This design was run with modified .lib files in place of the original ASAP7 PDK's. Gate delays, capacitances and power were changed (see the excerpt below), so these are not the results of the original ASAP7. The PDK's .lef, .gds and wire RC files are unchanged.

**src/rtl/serial_adder_controller.sv**
```systemverilog
// Bit-serial adder: one full-adder cell reused for WIDTH clocks, LSB first,
// behind a start/busy/done handshake.
module serial_adder_controller #(
    parameter int WIDTH = 8
) (
    input  logic             clk,
    input  logic             rst,
    input  logic             start,
    input  logic [WIDTH-1:0] A,
    input  logic [WIDTH-1:0] B,
    input  logic             Cin,
    output logic             busy,
    output logic             done,
    output logic [WIDTH-1:0] S,
    output logic             Cout
);

    localparam int CW = $clog2(WIDTH + 1);
    localparam logic [CW-1:0] LAST = CW'(WIDTH - 1);

    typedef enum logic [1:0] {
        IDLE = 2'd0,
        RUN  = 2'd1,
        DONE = 2'd2
    } state_t;

    state_t state, state_nxt;

    logic [WIDTH-1:0] opa, opb, sum, sum_nxt;
    logic             carry;
    logic [CW-1:0]    cnt;
    logic             fa_s, fa_cout;

    // Shared full-adder cell
    assign fa_s    = opa[0] ^ opb[0] ^ carry;
    assign fa_cout = (opa[0] & opb[0]) | (carry & (opa[0] ^ opb[0]));

    generate
        if (WIDTH == 1) begin : g_w1
            assign sum_nxt = fa_s;
        end else begin : g_wn
            assign sum_nxt = {fa_s, sum[WIDTH-1:1]};
        end
    endgenerate

    always_ff @(posedge clk or posedge rst) begin
        if (rst) state <= IDLE;
        else     state <= state_nxt;
    end

    always_comb begin
        state_nxt = state;
        unique case (state)
            IDLE:    if (start) state_nxt = RUN;
            RUN:     if (cnt == LAST) state_nxt = DONE;
            DONE:    state_nxt = IDLE;
            default: state_nxt = IDLE;
        endcase
    end

    always_ff @(posedge clk or posedge rst) begin
        if (rst) begin
            opa   <= '0;
            opb   <= '0;
            sum   <= '0;
            carry <= 1'b0;
            cnt   <= '0;
            S     <= '0;
            Cout  <= 1'b0;
        end else if (state == IDLE) begin
            if (start) begin
                opa   <= A;
                opb   <= B;
                carry <= Cin;
                cnt   <= '0;
            end
        end else if (state == RUN) begin
            sum   <= sum_nxt;
            carry <= fa_cout;
            opa   <= opa >> 1;
            opb   <= opb >> 1;
            cnt   <= cnt + CW'(1);
            // Result registers only move on the final bit
            if (cnt == LAST) begin
                S    <= sum_nxt;
                Cout <= fa_cout;
            end
        end
    end

    assign busy = (state != IDLE);
    assign done = (state == DONE);

endmodule

```
**config.mk**
```make
export PLATFORM = asap7
export DESIGN_NAME = serial_adder_controller
export DESIGN_NICKNAME = d
export VERILOG_FILES = /design/src/rtl/serial_adder_controller.sv
export SDC_FILE = /design/constraint.sdc
export NUM_CORES = 1
export LEC_CHECK = 0
export ABC_AREA = 1
export BUFFER_PORTS_ARGS = -buffer_cell BUFx2_ASAP7_75t_R
export CAP_MARGIN = 5
export CORE_MARGIN = 1.5
export CORE_UTILIZATION = 25
export CORNER = WC
export DETAILED_ROUTE_END_ITERATION = 7
export HOLD_SLACK_MARGIN = 15.0
export PLACE_DENSITY = 0.55
export SLEW_MARGIN = 20
export SYNTH_ARGS = -nofsm -noshare
export SYNTH_HDL_FRONTEND = slang
export SYNTH_SLANG_ARGS = --single-unit
export WC_NLDM_LIB_FILES = /design/modified/asap7sc7p5t_AO_RVT_SS_nldm_211120.lib /design/modified/asap7sc7p5t_INVBUF_RVT_SS_nldm_220122.lib /design/modified/asap7sc7p5t_OA_RVT_SS_nldm_211120.lib /design/modified/asap7sc7p5t_SIMPLE_RVT_SS_nldm_211120.lib /design/modified/asap7sc7p5t_SEQ_RVT_SS_nldm_220123.lib
```
**constraint.sdc**
```tcl
# times in ps, capacitances in fF
create_clock -name clk -period 636 [get_ports clk]
set_clock_uncertainty 20 [all_clocks]
set_input_delay 31.8 -clock clk [delete_from_list [all_inputs] [get_ports clk]]
set_output_delay 31.8 -clock clk [all_outputs]
set_load 1 [all_outputs]
```
**asap7_excerpts/config.mk**
```make
# From asap7/config.mk (excerpt)
# A value set with ?= is a default, which the design's own settings replace.
export DONT_USE_CELLS          = *x1p*_ASAP7* *xp*_ASAP7*
export DONT_USE_CELLS          += SDF* ICG*
export PLACE_DENSITY ?= 0.60
export MIN_ROUTING_LAYER       ?= M2
export MIN_CLK_ROUTING_LAYER   ?= M4
export MAX_ROUTING_LAYER       ?= M7
```
**asap7_excerpts/tech.lef**
```lef
# From asap7/lef/asap7_tech_1x_201209.lef (excerpt)
LAYER M2
  TYPE ROUTING ;
  DIRECTION HORIZONTAL ;
  WIDTH 0.018 ;
  PITCH 0.045 0.036 ;
END M2
LAYER M3
  TYPE ROUTING ;
  DIRECTION VERTICAL ;
  PITCH 0.036 ;
  WIDTH 0.018 ;
END M3
LAYER M4
  TYPE ROUTING ;
  DIRECTION HORIZONTAL ;
  PITCH 0.048 ;
  WIDTH 0.024 ;
END M4
LAYER M5
  TYPE ROUTING ;
  DIRECTION VERTICAL ;
  PITCH 0.048 ;
  WIDTH 0.024 ;
END M5
LAYER M6
  TYPE ROUTING ;
  DIRECTION HORIZONTAL ;
  PITCH 0.064 ;
  WIDTH 0.032 ;
END M6
LAYER M7
  TYPE ROUTING ;
  DIRECTION VERTICAL ;
  PITCH 0.064 ;
  WIDTH 0.032 ;
  TYPE ROUTING ;
  DIRECTION VERTICAL ;
END M7
# From asap7/lef/asap7sc7p5t_28_R_1x_220121a.lef (excerpt)
SITE asap7sc7p5t
  CLASS CORE ;
  SIZE 0.054 BY 0.270 ;
END asap7sc7p5t
```
**asap7_excerpts/setRC.tcl**
```tcl
# From asap7/setRC.tcl (excerpt)
# kohm/um and fF/um, for estimates until the routed wires are extracted.
set_layer_rc -layer M2 -resistance 4.62311E-02 -capacitance 1.84542E-01
set_layer_rc -layer M3 -resistance 3.63251E-02 -capacitance 1.53955E-01
set_layer_rc -layer M4 -resistance 2.03083E-02 -capacitance 1.89434E-01
set_layer_rc -layer M5 -resistance 1.93005E-02 -capacitance 1.71593E-01
set_layer_rc -layer M6 -resistance 1.18619E-02 -capacitance 1.76146E-01
set_layer_rc -layer M7 -resistance 1.25311E-02 -capacitance 1.47030E-01
set_wire_rc -signal -resistance 3.23151E-02 -capacitance 1.73323E-01
set_wire_rc -clock -resistance 5.13971E-02 -capacitance 1.44549E-01
```
**asap7_excerpts/modified/cells.lib**
```liberty
/* modified .lib (not the original values) */
/* Excerpt of the modified library that the flow read. Cells: for some kinds of gate, the type with
   the most instances after synthesis of the first run. It also covers part of the worst setup path
   after layout of the first run. Some of that path's arcs have their delay table, with only the
   index points near the path's slews and loads. The other tables are samples, cut to their first
   index points. All files have the units and conditions of the first. Everything else is left out.
   */
/* /design/modified/asap7sc7p5t_AO_RVT_SS_nldm_211120.lib (modified) */
library (asap7sc7p5t_AO_RVT_SS_nldm_211120) {
  delay_model : table_lookup;
  capacitive_load_unit (1,ff);
  leakage_power_unit : "1pW";
  time_unit : "1ps";
  voltage_unit : "1V";
  input_threshold_pct_fall : 50;
  input_threshold_pct_rise : 50;
  nom_voltage : 0.63;
  output_threshold_pct_fall : 50;
  output_threshold_pct_rise : 50;
  slew_lower_threshold_pct_fall : 10;
  slew_lower_threshold_pct_rise : 10;
  slew_upper_threshold_pct_fall : 90;
  slew_upper_threshold_pct_rise : 90;
  lu_table_template (delay_template_7x7_x1) {
    variable_1 : input_net_transition;
    variable_2 : total_output_net_capacitance;
  }
  cell (AO21x1_ASAP7_75t_R) {
    area : 0.08748;
    leakage_power () {
      value : 1276.46;
    }
    pin (Y) {
      direction : output;
      function : "(A1 * A2) + (B)";
      timing () {
        related_pin : "A1";
        timing_sense : positive_unate;
        timing_type : combinational;
        cell_rise (delay_template_7x7_x1) {
          index_1 ("5, 10");
          index_2 ("0.72, 1.44");
          values ( \
            "28.21, 34.2128", \
            "29.6536, 35.66" \
          );
        }
      }
    }
    pin (A1) {
      direction : input;
      capacitance : 0.483636;
      rise_capacitance : 0.483636;
      fall_capacitance : 0.476636;
    }
    pin (A2) {
      direction : input;
      capacitance : 0.496557;
      rise_capacitance : 0.496333;
      fall_capacitance : 0.496557;
    }
    pin (B) {
      direction : input;
      capacitance : 0.497393;
      rise_capacitance : 0.493821;
      fall_capacitance : 0.497393;
    }
  }
}
/* /design/modified/asap7sc7p5t_INVBUF_RVT_SS_nldm_220122.lib (modified) */
library (asap7sc7p5t_INVBUF_RVT_SS_nldm_211120) {
  lu_table_template (delay_template_7x7_x1) {
    variable_1 : input_net_transition;
    variable_2 : total_output_net_capacitance;
  }
  cell (BUFx2_ASAP7_75t_R) {
    area : 0.0729;
    pin (Y) {
      direction : output;
      function : "A";
      timing () {
        related_pin : "A";
        timing_sense : positive_unate;
        timing_type : combinational;
        cell_rise (delay_template_7x7_x1) {
          index_1 ("10, 20, 40");
          index_2 ("1.44, 2.88");
          values ( \
            "38.6672, 46.4896", \
            "43.9486, 51.7005", \
            "53.9519, 61.734" \
          );
        }
      }
    }
    pin (A) {
      direction : input;
      capacitance : 0.501435;
      rise_capacitance : 0.501435;
      fall_capacitance : 0.501311;
    }
  }
  cell (BUFx6f_ASAP7_75t_R) {
    area : 0.1458;
    leakage_power () {
      value : 5261.67;
    }
    pin (Y) {
      direction : output;
      function : "A";
    }
    pin (A) {
      direction : input;
      capacitance : 1.10805;
      rise_capacitance : 1.10805;
      fall_capacitance : 1.10684;
    }
  }
  cell (INVx1_ASAP7_75t_R) {
    area : 0.04374;
    leakage_power () {
      value : 919.305;
    }
    pin (Y) {
      direction : output;
      function : "!A";
    }
    pin (A) {
      direction : input;
      capacitance : 0.503526;
      rise_capacitance : 0.503526;
      fall_capacitance : 0.502957;
    }
  }
  cell (INVx2_ASAP7_75t_R) {
    area : 0.05832;
    pin (Y) {
      direction : output;
      function : "!A";
      timing () {
        related_pin : "A";
        timing_sense : negative_unate;
        timing_type : combinational;
        cell_fall (delay_template_7x7_x1) {
          index_1 ("40, 80");
          index_2 ("5.76, 11.52, 23.04");
          values ( \
            "34.9762, 50.5373, 81.5347", \
            "48.0702, 67.5346, 98.6947" \
          );
        }
      }
    }
    pin (A) {
      direction : input;
      capacitance : 0.965143;
      rise_capacitance : 0.965143;
      fall_capacitance : 0.963655;
    }
  }
}
/* /design/modified/asap7sc7p5t_OA_RVT_SS_nldm_211120.lib (modified) */
library (asap7sc7p5t_OA_RVT_SS_nldm_211120) {
  lu_table_template (delay_template_7x7_x1) {
    variable_1 : input_net_transition;
    variable_2 : total_output_net_capacitance;
  }
  power_lut_template (power_template_7x7_x1) {
    variable_1 : input_transition_time;
    variable_2 : total_output_net_capacitance;
  }
  cell (OAI21x1_ASAP7_75t_R) {
    area : 0.11664;
    leakage_power () {
      value : 2424.7;
    }
    pin (Y) {
      direction : output;
      function : "(!A1 * !A2) + (!B)";
      timing () {
        related_pin : "A1";
        timing_sense : negative_unate;
        timing_type : combinational;
        cell_fall (delay_template_7x7_x1) {
          index_1 ("20, 40");
          index_2 ("1.44, 2.88");
          values ( \
            "20.4293, 27.7674", \
            "25.1819, 33.53" \
          );
        }
      }
      internal_power () {
        related_pin : "B";
        when : "(!A1 * A2)";
        rise_power (power_template_7x7_x1) {
          index_1 ("5, 10, 20");
          index_2 ("0.72, 1.44, 2.88");
          values ( \
            "0.231679, 0.234577, 0.237121", \
            "0.227561, 0.230453, 0.234554", \
            "0.222007, 0.225903, 0.228637" \
          );
        }
      }
    }
    pin (A1) {
      direction : input;
      capacitance : 0.802027;
      rise_capacitance : 0.802027;
      fall_capacitance : 0.794414;
    }
    pin (A2) {
      direction : input;
      capacitance : 0.682006;
      rise_capacitance : 0.682006;
      fall_capacitance : 0.680549;
    }
    pin (B) {
      direction : input;
      capacitance : 0.910697;
      rise_capacitance : 0.909979;
      fall_capacitance : 0.910697;
    }
  }
}
/* /design/modified/asap7sc7p5t_SIMPLE_RVT_SS_nldm_211120.lib (modified) */
library (asap7sc7p5t_SIMPLE_RVT_SS_nldm_211120) {
  lu_table_template (delay_template_7x7_x1) {
    variable_1 : input_net_transition;
    variable_2 : total_output_net_capacitance;
  }
  power_lut_template (power_template_7x7_x1) {
    variable_1 : input_transition_time;
    variable_2 : total_output_net_capacitance;
  }
  cell (FAx1_ASAP7_75t_R) {
    area : 0.20412;
    leakage_power () {
      value : 2328;
    }
    pin (CON) {
      direction : output;
      function : "(!A * !B) + (!A * !CI) + (!B * !CI)";
      timing () {
        related_pin : "A";
        timing_sense : negative_unate;
        timing_type : combinational;
        cell_rise (delay_template_7x7_x1) {
          index_1 ("5, 10, 20");
          index_2 ("0.72, 1.44, 2.88");
          values ( \
            "46.1483, 60.9116, 90.1902", \
            "48.844, 63.6525, 93.0012", \
            "53.6056, 68.4667, 97.7879" \
          );
        }
      }
    }
    pin (SN) {
      direction : output;
      function : "(A * B * !CI) + (A * !B * CI) + (!A * B * CI) + (!A * !B * !CI)";
    }
    pin (A) {
      direction : input;
      capacitance : 1.37876;
      rise_capacitance : 1.37876;
      fall_capacitance : 1.37606;
    }
    pin (B) {
      direction : input;
      capacitance : 1.50861;
      rise_capacitance : 1.50778;
      fall_capacitance : 1.50861;
    }
    pin (CI) {
      direction : input;
      capacitance : 1.1448;
      rise_capacitance : 1.14103;
      fall_capacitance : 1.1448;
    }
  }
  cell (NAND2x1_ASAP7_75t_R) {
    area : 0.08748;
    leakage_power () {
      value : 1091.29;
    }
    pin (Y) {
      direction : output;
      function : "(!A) + (!B)";
      internal_power () {
        related_pin : "B";
        rise_power (power_template_7x7_x1) {
          index_1 ("5, 10, 20");
          index_2 ("0.72, 1.44");
          values ( \
            "0.0944487, 0.097403", \
            "0.0905697, 0.0942688", \
            "0.0875576, 0.0895529" \
          );
        }
      }
    }
    pin (A) {
      direction : input;
      capacitance : 0.906401;
      rise_capacitance : 0.906401;
      fall_capacitance : 0.874572;
    }
    pin (B) {
      direction : input;
      capacitance : 0.905955;
      rise_capacitance : 0.905865;
      fall_capacitance : 0.905955;
    }
  }
  cell (NAND2x2_ASAP7_75t_R) {
    area : 0.1458;
    pin (Y) {
      direction : output;
      function : "(!A) + (!B)";
      timing () {
        related_pin : "B";
        timing_sense : negative_unate;
        timing_type : combinational;
        cell_rise (delay_template_7x7_x1) {
          index_1 ("20, 40, 80, 160");
          index_2 ("1.44, 2.88");
          values ( \
            "18.7688, 23.8458", \
            "24.6649, 31.3522", \
            "32.8916, 41.8718", \
            "44.0522, 56.5522" \
          );
        }
      }
    }
    pin (A) {
      direction : input;
      capacitance : 1.7554;
      rise_capacitance : 1.7554;
      fall_capacitance : 1.69572;
    }
    pin (B) {
      direction : input;
      capacitance : 1.87273;
      rise_capacitance : 1.87273;
      fall_capacitance : 1.87047;
    }
  }
  cell (NOR2x1_ASAP7_75t_R) {
    area : 0.08748;
    leakage_power () {
      value : 1988.22;
    }
    pin (Y) {
      direction : output;
      function : "(!A * !B)";
      timing () {
        related_pin : "B";
        timing_sense : negative_unate;
        timing_type : combinational;
        cell_rise (delay_template_7x7_x1) {
          index_1 ("20, 40, 80");
          index_2 ("0.72, 1.44");
          values ( \
            "22.789, 29.321", \
            "28.2806, 37.0694", \
            "35.0745, 46.6338" \
          );
        }
      }
    }
    pin (A) {
      direction : input;
      capacitance : 0.864989;
      rise_capacitance : 0.840045;
      fall_capacitance : 0.864989;
    }
    pin (B) {
      direction : input;
      capacitance : 0.879202;
      rise_capacitance : 0.879202;
      fall_capacitance : 0.877617;
    }
  }
  cell (TIEHIx1_ASAP7_75t_R) {
    area : 0.04374;
    leakage_power () {
      value : 1.33165;
    }
    pin (H) {
      direction : output;
      function : "1";
    }
  }
  cell (XNOR2x2_ASAP7_75t_R) {
    area : 0.16038;
    leakage_power () {
      value : 4526.34;
    }
    pin (Y) {
      direction : output;
      function : "(A * B) + (!A * !B)";
      timing () {
        related_pin : "A";
        timing_sense : positive_unate;
        timing_type : combinational;
        when : "B";
        cell_rise (delay_template_7x7_x1) {
          index_1 ("5, 10, 20");
          index_2 ("1.44, 2.88");
          values ( \
            "41.2492, 48.8617", \
            "42.961, 50.5763", \
            "46.335, 53.9363" \
          );
        }
      }
    }
    pin (A) {
      direction : input;
      capacitance : 0.839038;
      rise_capacitance : 0.838281;
      fall_capacitance : 0.839038;
    }
    pin (B) {
      direction : input;
      capacitance : 0.798676;
      rise_capacitance : 0.798676;
      fall_capacitance : 0.719493;
    }
  }
}
/* /design/modified/asap7sc7p5t_SEQ_RVT_SS_nldm_220123.lib (modified) */
library (asap7sc7p5t_SEQ_RVT_SS_nldm_220123) {
  lu_table_template (delay_template_7x7) {
    variable_1 : input_net_transition;
    variable_2 : total_output_net_capacitance;
  }
  power_lut_template (passive_power_template_7x1) {
    variable_1 : input_transition_time;
  }
  cell (DFFASRHQNx1_ASAP7_75t_R) {
    area : 0.37908;
    leakage_power () {
      value : 4725.18;
    }
    pin (QN) {
      direction : output;
      function : "IQN";
      timing () {
        related_pin : "CLK";
        timing_sense : non_unate;
        timing_type : rising_edge;
        cell_fall (delay_template_7x7) {
          index_1 ("40, 80, 160");
          index_2 ("1.44, 2.88, 5.76");
          values ( \
            "161.372, 183.828, 216.267", \
            "178.834, 201.292, 233.764", \
            "203.585, 226.035, 258.512" \
          );
        }
      }
    }
    pin (CLK) {
      direction : input;
      capacitance : 0.373225;
      rise_capacitance : 0.373225;
      fall_capacitance : 0.372721;
      internal_power () {
        when : "(!D * !RESETN * !SETN * !QN)";
        rise_power (passive_power_template_7x1) {
          index_1 ("5, 10, 20");
          values ( \
            "0.131606, 0.130632, 0.129088" \
          );
        }
      }
    }
    pin (D) {
      direction : input;
      capacitance : 0.453917;
      rise_capacitance : 0.453917;
      fall_capacitance : 0.448656;
    }
    pin (RESETN) {
      direction : input;
      capacitance : 0.605461;
      rise_capacitance : 0.605461;
      fall_capacitance : 0.602917;
    }
    pin (SETN) {
      direction : input;
      capacitance : 0.882713;
      rise_capacitance : 0.882713;
      fall_capacitance : 0.882274;
    }
    ff (IQN,IQNN) {
      clear : "!SETN";
      clocked_on : "CLK";
      next_state : "!D";
      preset : "!RESETN";
    }
  }
}
```
# results with the modified .lib
* Use of the excerpt's cells after synthesis of the first run
** Instances and area
- INVx1 :: count 44, area 1.925 um^2
- OAI21x1 :: count 42, area 4.899 um^2
- NAND2x1 :: count 42, area 3.674 um^2
- DFFASRHQNx1 :: count 39, area 14.784 um^2
- NOR2x1 :: count 19, area 1.662 um^2
- NAND2x2 :: count 9, area 1.312 um^2
- AO21x1 :: count 7, area 0.612 um^2
- BUFx6f :: count 5, area 0.729 um^2
- BUFx2 :: count 2, area 0.146 um^2
- INVx2 :: count 2, area 0.117 um^2
- FAx1 :: count 1, area 0.204 um^2
- XNOR2x2 :: count 1, area 0.160 um^2
- TIEHIx1 :: count 1, area 0.044 um^2
- other types (8) :: count 15, area 2.377 um^2
- all cells :: count 229, area 32.645 um^2

* Worst setup path after layout of the first run, arc by arc
With extracted wires. A load is pins plus wire; the timer also models wire resistance, so a delay can differ from the table's value at that load.
** Start of the path
- Kind :: register -> register
- Clock arrival at the launching flip-flop :: 123.1 ps
** Arc by arc
- DFFASRHQNx1 :: timing arc CLK -> QN, edge in and out rise -> fall, wire delay to the input 0.0 ps, slew at the input 49.3 ps, fanout 4, output load 4.20 fF, cell delay 202.7 ps, arrival at the output 325.7 ps
- NAND2x1 :: timing arc A -> Y, edge in and out fall -> rise, wire delay to the input 0.1 ps, slew at the input 118.5 ps, fanout 2, output load 2.43 fF, cell delay 65.2 ps, arrival at the output 391.1 ps
- INVx2 :: timing arc A -> Y, edge in and out rise -> fall, wire delay to the input 0.2 ps, slew at the input 73.5 ps, fanout 9, output load 10.01 fF, cell delay 59.0 ps, arrival at the output 450.3 ps
- BUFx2 :: timing arc A -> Y, edge in and out fall -> fall, wire delay to the input 0.9 ps, slew at the input 75.8 ps, fanout 3, output load 2.87 fF, cell delay 80.5 ps, arrival at the output 531.6 ps
- NOR2x1 :: timing arc B -> Y, edge in and out fall -> rise, wire delay to the input 0.2 ps, slew at the input 35.5 ps, fanout 1, output load 0.83 fF, cell delay 28.3 ps, arrival at the output 560.1 ps
- OAI21x1 :: timing arc A1 -> Y, edge in and out rise -> fall, wire delay to the input 0.0 ps, slew at the input 39.0 ps, fanout 1, output load 1.94 fF, cell delay 27.8 ps, arrival at the output 587.9 ps
- NAND2x2 :: timing arc B -> Y, edge in and out fall -> rise, wire delay to the input 0.2 ps, slew at the input 47.3 ps, fanout 1, output load 0.65 fF, cell delay 22.2 ps, arrival at the output 610.3 ps
- BUFx2 :: timing arc A -> Y, edge in and out rise -> rise, wire delay to the input 0.1 ps, slew at the input 30.3 ps, fanout 1, output load 0.54 fF, cell delay 44.3 ps, arrival at the output 654.6 ps
** End of the path
- Arrival :: 654.7 ps
- Data required time :: 702.0 ps
- Setup slack :: 47.4 ps

# results with the modified .lib
==> metrics.log, run 1 <==
[metrics] final routed wirelength across all metal layers: between 500 and 600 µm
[metrics] Async SR Flop Fraction: 1.00
[metrics] Tightest Hold Check Type: primary input to flop
[metrics] Hold Fails Final Rpt: 0
[metrics] final routed DRC violation total: 0
[metrics] nets@finish: 370
[metrics] required time at the worst-slack endpoint: 702 ps
[metrics] reported max-cap violation count: 0
[metrics] fraction of layout instances using a drive strength above 1: 0.323
[metrics] first-pass GRT wire length: ~940 µm
[metrics] Reg clk slew, reported paths: between 40 and 50 ps
[metrics] count of buffers inserted at the top-level ports: 30
[metrics] Final min period: ~590 ps
[metrics] height of the chip: ~14 µm
[metrics] synthesized netlist cell count: 229
[metrics] maximum fanout along the worst path: 9
[metrics] crit path cell chain: NAND2x1 > INVx2 > BUFx2 > NOR2x1 > OAI21x1 > NAND2x2 > BUFx2
[metrics] number of H-tree branching levels: 2
[metrics] critical path arrival: 655 ps
[metrics] Routed M4 length: 42 µm
[metrics] cell occurring most often along the worst timing path: BUFx2
[metrics] routed vias/inst: 4.94
[metrics] dominant delay contributor by cell family on the critical path: flip-flops
[metrics] setup tns final: 0 ps
[metrics] non-filler cells, final: around 430
[metrics] count of cell types in the netlist: 21
[metrics] largest stage delay on the critical path: 203 ps
[metrics] Rel. slew slack: 0.315
[metrics] Syn-to-layout area delta: 30.1%
[metrics] Boundary Pins: 31
[metrics] cell taking the most area after synthesis: DFFASRHQNx1
[metrics] First DRT Iteration DRCs: 32
[metrics] Post-Syn Area per Cell: 0.143 µm²
[metrics] clock latency on the worst-skew pair: 123 ps
[metrics] number of clock sinks: 39
[metrics] flip-flop and latch count after synthesis: 39
[metrics] placer's final routability congestion estimate: 0.497
[metrics] maximum number of pins on one net before global-route repair: 20
[metrics] overall global routing resource usage: 0.0340
[metrics] post-synthesis instance area: 32.6 µm²
[metrics] maximum clock insertion buffer count: 2
[metrics] cell types with the highest counts after synthesis: 44 x INVx1, 42 x NAND2x1, 42 x OAI21x1
[metrics] number of global-route vias before repair: 2032
[metrics] top post-synthesis cells by area: DFFASRHQNx1 45%, OAI21x1 15%, NAND2x1 11%, INVx1 5.9%, NOR2x1 5.1%
[metrics] slowest stage cell on the critical path: DFFASRHQNx1
[metrics] half-perimeter wire length after detailed placement: 400 µm
[metrics] total vias in the final route: 2133
[metrics] type of the setup path with the least slack: flop to flop
[metrics] top cell type's share of synthesized area: 0.453
[metrics] share of the yosys chip area belonging to registers: 0.453
[metrics] status: completed
[metrics] horizontal die dimension: 14.4 µm
[metrics] # setup viols final: 0
[metrics] P_leak: 446 nW
[metrics] buffer type at the clock tree root: BUFx4
[metrics] dominant synthesized flop cell: DFFASRHQNx1
[metrics] average wire length per cell after detail routing: 1.24 µm
[metrics] Worst Max-Slew Pin Slew: 219 ps
[metrics] power per cell area: 5420 nW/µm²
[metrics] post-placement cell count: 377
[metrics] max-slew violations: 0
[metrics] top-count cell post-synth: INVx1
[metrics] crit start category: flop
[metrics] sum of routed wire segments on M2: 238 µm
[metrics] portion of the clock cycle consumed by the worst path in the final layout: 0.926
[metrics] Die ar.: around 210 µm²
[metrics] crit path buf inv count: 3
[metrics] area of the core region: 126 µm²
[metrics] detailed-routed wire length on M3: 243 µm
[metrics] Worst IR Drop VDD: 1540 µV
[metrics] Placement Rows: 41
[metrics] setup repair after global routing missed its margin: false
[metrics] overflow left after global routing: 0
[metrics] antenna-violating nets left: 0
[metrics] TritonCTS clock tree: done
[metrics] TritonRoute pass-1 iters: 2
[metrics] number of diodes added for antenna fixing: 0
[metrics] peak clock frequency supported by timing: 1.70 GHz
[metrics] kind of end point of the critical path: flop
[metrics] Yosys warning total: 1
[metrics] initial cell density of the core: 0.259
[metrics] TritonCTS buffer count: 5
[layout make-up]
cell class | count | area, µm²
multi-input combinational | 129 | 13.7
timing repair buffer | 86 | 6.56
inverter | 49 | 2.39
clock inverter | 1 | 0.0729
tap | 82 | 2.39
sequential | 39 | 14.8
clock buffer | 7 | 0.889
tie | 39 | 1.71
fill | 642 | 83.6
[flip-flops by register name, indices dropped and copies added, names as in the netlist]
signal,flops
opa,8
sum,7
S,8
cnt,4
carry,1
state,2
opb,8
Cout,1
[worst min-delay path: cells and delay by family]
family                 cells  cell delay, ps
buffers and inverters      4             129
AND/OR/NAND/NOR            2              31
AO/OA/AOI/OAI              1              18
[cell families (layout without fill, tap and decap cells)]
| logic type | count (synthesis) | count (layout) | share of synthesized area |
|---|---|---|---|
| fa+ha+maj | 1 | 1 | 0.00625 |
| flops | 39 | 39 | 0.453 |
| simple gates | 71 | 71 | 0.213 |
| other cells | 1 | 39 | 0.00134 |
| compound gates | 56 | 56 | 0.196 |
| xor+xnor | 1 | 1 | 0.00491 |
| buf+inv | 60 | 143 | 0.126 |
[repair_timing]
item / CTS / global route
setup buffers: 0 / 0
resized for setup: 0 / 0
hold endpoints to repair: 60 / 0
hold buffers: 47 / 0
[cell usage in the layout, fill, tap and decap left out, drive strengths merged]
master / instances
BUF: 93
NAND2: 51
INV: 50
OAI21: 42
DFFASRHQN: 39
TIEHI: 39
NOR2: 19
AO21: 7
OAI22: 3
AOI21: 2
OA21: 2
XNOR2: 1
NAND3: 1
FA: 1
[layer usage]
layer,vias up,global-route usage,part of all wire
M2,1172,0.0808,0.44
M3,61,0.0613,0.45
M4,17,0.0169,0.078
M7,-,0,0
M1,883,-,-
M6,0,0,0
M5,0,0.00857,0.022
[worst paths after layout]
check | startpoint | endpoint | slack [ps] | cells after the start
setup / recovery | state[1] | opb[0] | 47 | 7
hold / removal | A[2] | opa[2] | 20 | 7
setup reg to reg | state[1] | opb[0] | 47 | 7
hold reg to reg | sum[1] | S[0] | 95 | 1
max in group asynchronous | rst | opa[5] | 486 | 6
min in group asynchronous | rst | Cout | 38 | 6
[power by group]
| group | leakage [nW] | switching [mW] | internal (mW) | total [mW] |
|---|---|---|---|---|
| registers | 99.8 | 0.0146 | 0.0522 | 0.0669 |
| clock network | 16.1 | 0.0175 | 0.0219 | 0.0393 |
| logic | 330 | 0.0752 | 0.0485 | 0.124 |
| total | 446 | 0.107 | 0.123 | 0.230 |
[stage by stage]
step                power, mW  hold slack [ps]  cell area, µm²  setup WS (ps)  utilization
floorplan               0.175             5.78            34.3            147            -
global placement        0.185             47.1            37.8           75.5        0.300
detailed placement      0.186             34.6            38.1           67.3        0.302
CTS                     0.233             18.0            42.5           43.0        0.337
global route            0.245             18.0            42.5           16.9        0.337
finish                  0.230             20.5            42.5           47.4        0.337
(Power assumes the default switching activity.)
==> run 2, diff against run 1 <==
==> constraint.sdc (replaced) <==
# times in ps, capacitances in fF
create_clock -name clk -period 610 [get_ports clk]
set_clock_uncertainty 20 [all_clocks]
set_input_delay 30.5 -clock clk [delete_from_list [all_inputs] [get_ports clk]]
set_output_delay 30.5 -clock clk [all_outputs]
set_load 1 [all_outputs]
# results with the modified .lib
==> run 2 against run 1 <==
  * Cell area grew 1.4%
  * Routed wire length increased by 3.2%
  * Register-to-register slack gained 8 ps
  * Maximum frequency rose by 6.1%
  * Combinational power grew 12%
  * Critical path type unchanged
  * Die area stayed put
  * Global-route usage rose by 0.10 points
  * First-iteration DRC count down 38%
  * Count of clock-buffer cells in the layout fell by 1
  * Via count up 1.2%
  * Cell count is 2.3% higher
==> metrics.log, run 2 (synthesis gave the netlist of run 1 again) <==
[metrics] crit path buf inv count: 3 (unchanged)
[metrics] average wire length per cell after detail routing: 1.25 µm (was 1.24 µm)
[metrics] overflow left after global routing: 0 (unchanged)
[metrics] maximum number of pins on one net before global-route repair: 20 (unchanged)
[metrics] top library cells by usage in the layout, fill and taps aside: 92 x BUFx2, 43 x INVx1, 42 x OAI21x1, 42 x NAND2x1 (was 82 x BUFx2, 43 x INVx1, 42 x OAI21x1, 42 x NAND2x1)
[metrics] most common cell after layout, fill and taps aside: BUFx2 (unchanged)
[metrics] largest stage delay on the critical path: 186 ps (was 203 ps)
[metrics] final routed DRC violation total: 0 (unchanged)
[metrics] # setup viols final: 0 (unchanged)
[metrics] required time at the worst-slack endpoint: 670 ps (was 702 ps)
[metrics] Routed M4 length: 43 µm (was 42 µm)
[metrics] sum of routed wire segments on M2: 232 µm (was 238 µm)
[metrics] maximum fanout along the worst path: 8 (was 9)
[metrics] antenna-violating nets left: 0 (unchanged)
[metrics] portion of the clock cycle consumed by the worst path in the final layout: 0.910 (was 0.926)
[metrics] area used by multi-input combinational logic: 13.7 µm² (unchanged)
[metrics] number of H-tree branching levels: 2 (unchanged)
[metrics] number of post-CTS setup repair buffers: 0 (unchanged)
[metrics] half-perimeter wire length after detailed placement: 419 µm (was 400 µm)
[metrics] Boundary Pins: 31 (unchanged)
[metrics] Cell Area, Placed: 38.3 µm² (was 38.1 µm²)
[metrics] status: completed (unchanged)
[metrics] slowest stage cell on the critical path: DFFASRHQNx1 (unchanged)
[metrics] Tightest Hold Check Type: primary input to flop (unchanged)
[metrics] detailed-routed wire length on M3: 263 µm (was 243 µm)
[metrics] number of global-route vias before repair: 2154 (was 2032)
[metrics] peak clock frequency supported by timing: 1.80 GHz (was 1.70 GHz)
[metrics] initial cell density of the core: 0.259 (unchanged)
[metrics] P_leak: 455 nW (was 446 nW)
[metrics] post-placement cell count: 378 (was 377)
[metrics] Rel. slew slack: 0.439 (was 0.315)
[metrics] First DRT Iteration DRCs: 20 (was 32)
[metrics] registers with the highest flip-flop counts: S x8, opa x8, opb x8 (unchanged)
[metrics] final design instance area without fill: 43.1 µm² (was 42.5 µm²)
[metrics] height of the chip: 14.4 µm (unchanged)
[metrics] setup tns final: 0 ps (unchanged)
[metrics] number of gates given a new drive strength after cts: 0 (unchanged)
[metrics] area of the core region: 126 µm² (unchanged)
[metrics] Die ar.: 208 µm² (unchanged)
[metrics] placer's final routability congestion estimate: 0.501 (was 0.497)
[metrics] Syn-to-layout area delta: 32.0% (was 30.1%)
[metrics] kind of end point of the critical path: flop (unchanged)
[metrics] crit start category: flop (unchanged)
[metrics] total vias in the final route: 2159 (was 2133)
[metrics] power per cell area: 5520 nW/µm² (was 5420 nW/µm²)
[metrics] setup repair after global routing missed its margin: false (unchanged)
[metrics] routed vias/inst: 4.88 (was 4.94)
[metrics] first-pass GRT wire length: 972 µm (was 937 µm)
[metrics] number of clock sinks: 39 (unchanged)
[metrics] Final min period: 555 ps (was 589 ps)
[metrics] number of diodes added for antenna fixing: 0 (unchanged)
[metrics] critical path arrival: 615 ps (was 655 ps)
[metrics] nets@finish: 382 (was 370)
[metrics] horizontal die dimension: 14.4 µm (unchanged)
[metrics] overall global routing resource usage: 0.0350 (was 0.0340)
[metrics] fill cell instance count of the final layout: 647 (was 642)
[metrics] Placement Rows: 41 (unchanged)
[metrics] reported max-cap violation count: 0 (unchanged)
[metrics] maximum clock insertion buffer count: 2 (unchanged)
[metrics] non-filler cells, final: 442 (was 432)
[metrics] Hold Fails Final Rpt: 0 (unchanged)
[metrics] final routed wirelength across all metal layers: 553 µm (was 536 µm)
[metrics] clock latency on the worst-skew pair: 120 ps (was 123 ps)
[metrics] dominant delay contributor by cell family on the critical path: flip-flops (unchanged)
[metrics] TritonRoute pass-1 iters: 2 (unchanged)
[metrics] Worst IR Drop VDD: 1130 µV (was 1540 µV)
[metrics] type of the setup path with the least slack: flop to flop (unchanged)
[metrics] max-slew violations: 0 (unchanged)
[metrics] Worst Max-Slew Pin Slew: 180 ps (was 219 ps)
[metrics] area taken by flip-flops and latches: 14.8 µm² (unchanged)
[metrics] TritonCTS buffer count: 5 (unchanged)
[metrics] TritonCTS clock tree: done (unchanged)
[metrics] count of buffers inserted at the top-level ports: 30 (unchanged)
[metrics] fraction of layout instances using a drive strength above 1: 0.342 (was 0.323)
[metrics] Reg clk slew, reported paths: 44 ps (was 49 ps)
[metrics] buffer type at the clock tree root: BUFx4 (unchanged)
[metrics] crit path cell chain: NAND2x1 > INVx2 > BUFx3 > NOR2x1 > OAI21x1 > BUFx2 > NAND2x2 (was NAND2x1 > INVx2 > BUFx2 > NOR2x1 > OAI21x1 > NAND2x2 > BUFx2)
## run 2: layer usage
metal  global-route usage  vias to the layer above  share of wire
M7                      0                        -              0
M6                      0                        0              0
M5                0.00760                        0          0.024
M4                 0.0152                       15          0.078
M3                 0.0692                       72           0.48
M2                 0.0792                     1167           0.42
M1                      -                      905              -
## run 2: timing repair
action,CTS,global route
endpoints found under the setup margin,0,0
endpoints found under the hold margin,58,0
hold buffers,58,0
## run 2: final timing paths
check,startpoint,to,slack [ps],cells after the start
min reg2reg,sum[1],S[0],102,1
max,state[0],opb[2],55,7
min,start,cnt[1],21,5
max reg2reg,state[0],opb[2],55,7
min in group asynchronous,rst,opb[7],42,6
max in group asynchronous,rst,cnt[3],455,6
## run 2: area by class of cell
cell class | count | share of cell area
Clock buffer | 6 | 0.0135
Inverter | 49 | 0.0555
Multi-Input combinational cell | 129 | 0.318
Sequential cell | 39 | 0.343
Tap cell | 82 | 0.0555
Tie cell | 39 | 0.0396
Timing Repair Buffer | 98 | 0.175
## run 2: power breakdown
part / internal [mW] / switching (mW)
logic: 0.0576 / 0.0808
registers: 0.0545 / 0.0151
clock network: 0.0135 / 0.0160
## run 2: worst register-to-register path, delay by kind of cell, from the launching register on
family	cells	stage delay [ps]
buffers and inverters	3	188
DFF	1	186
and+or+nand+nor	3	102
AOI/OAI and AO/OA	1	20
## run 2: metrics by stage
step                hold WS, ps  utilization  power [mW]  worst slack (ps)
floorplan                  4.48            -       0.183               121
global placement           46.6        0.301       0.194              92.4
detailed placement         34.5        0.303       0.196              88.8
CTS                        20.4        0.342       0.241              53.7
global route               21.8        0.342       0.254              32.3
finish                     20.7        0.342       0.238              55.0
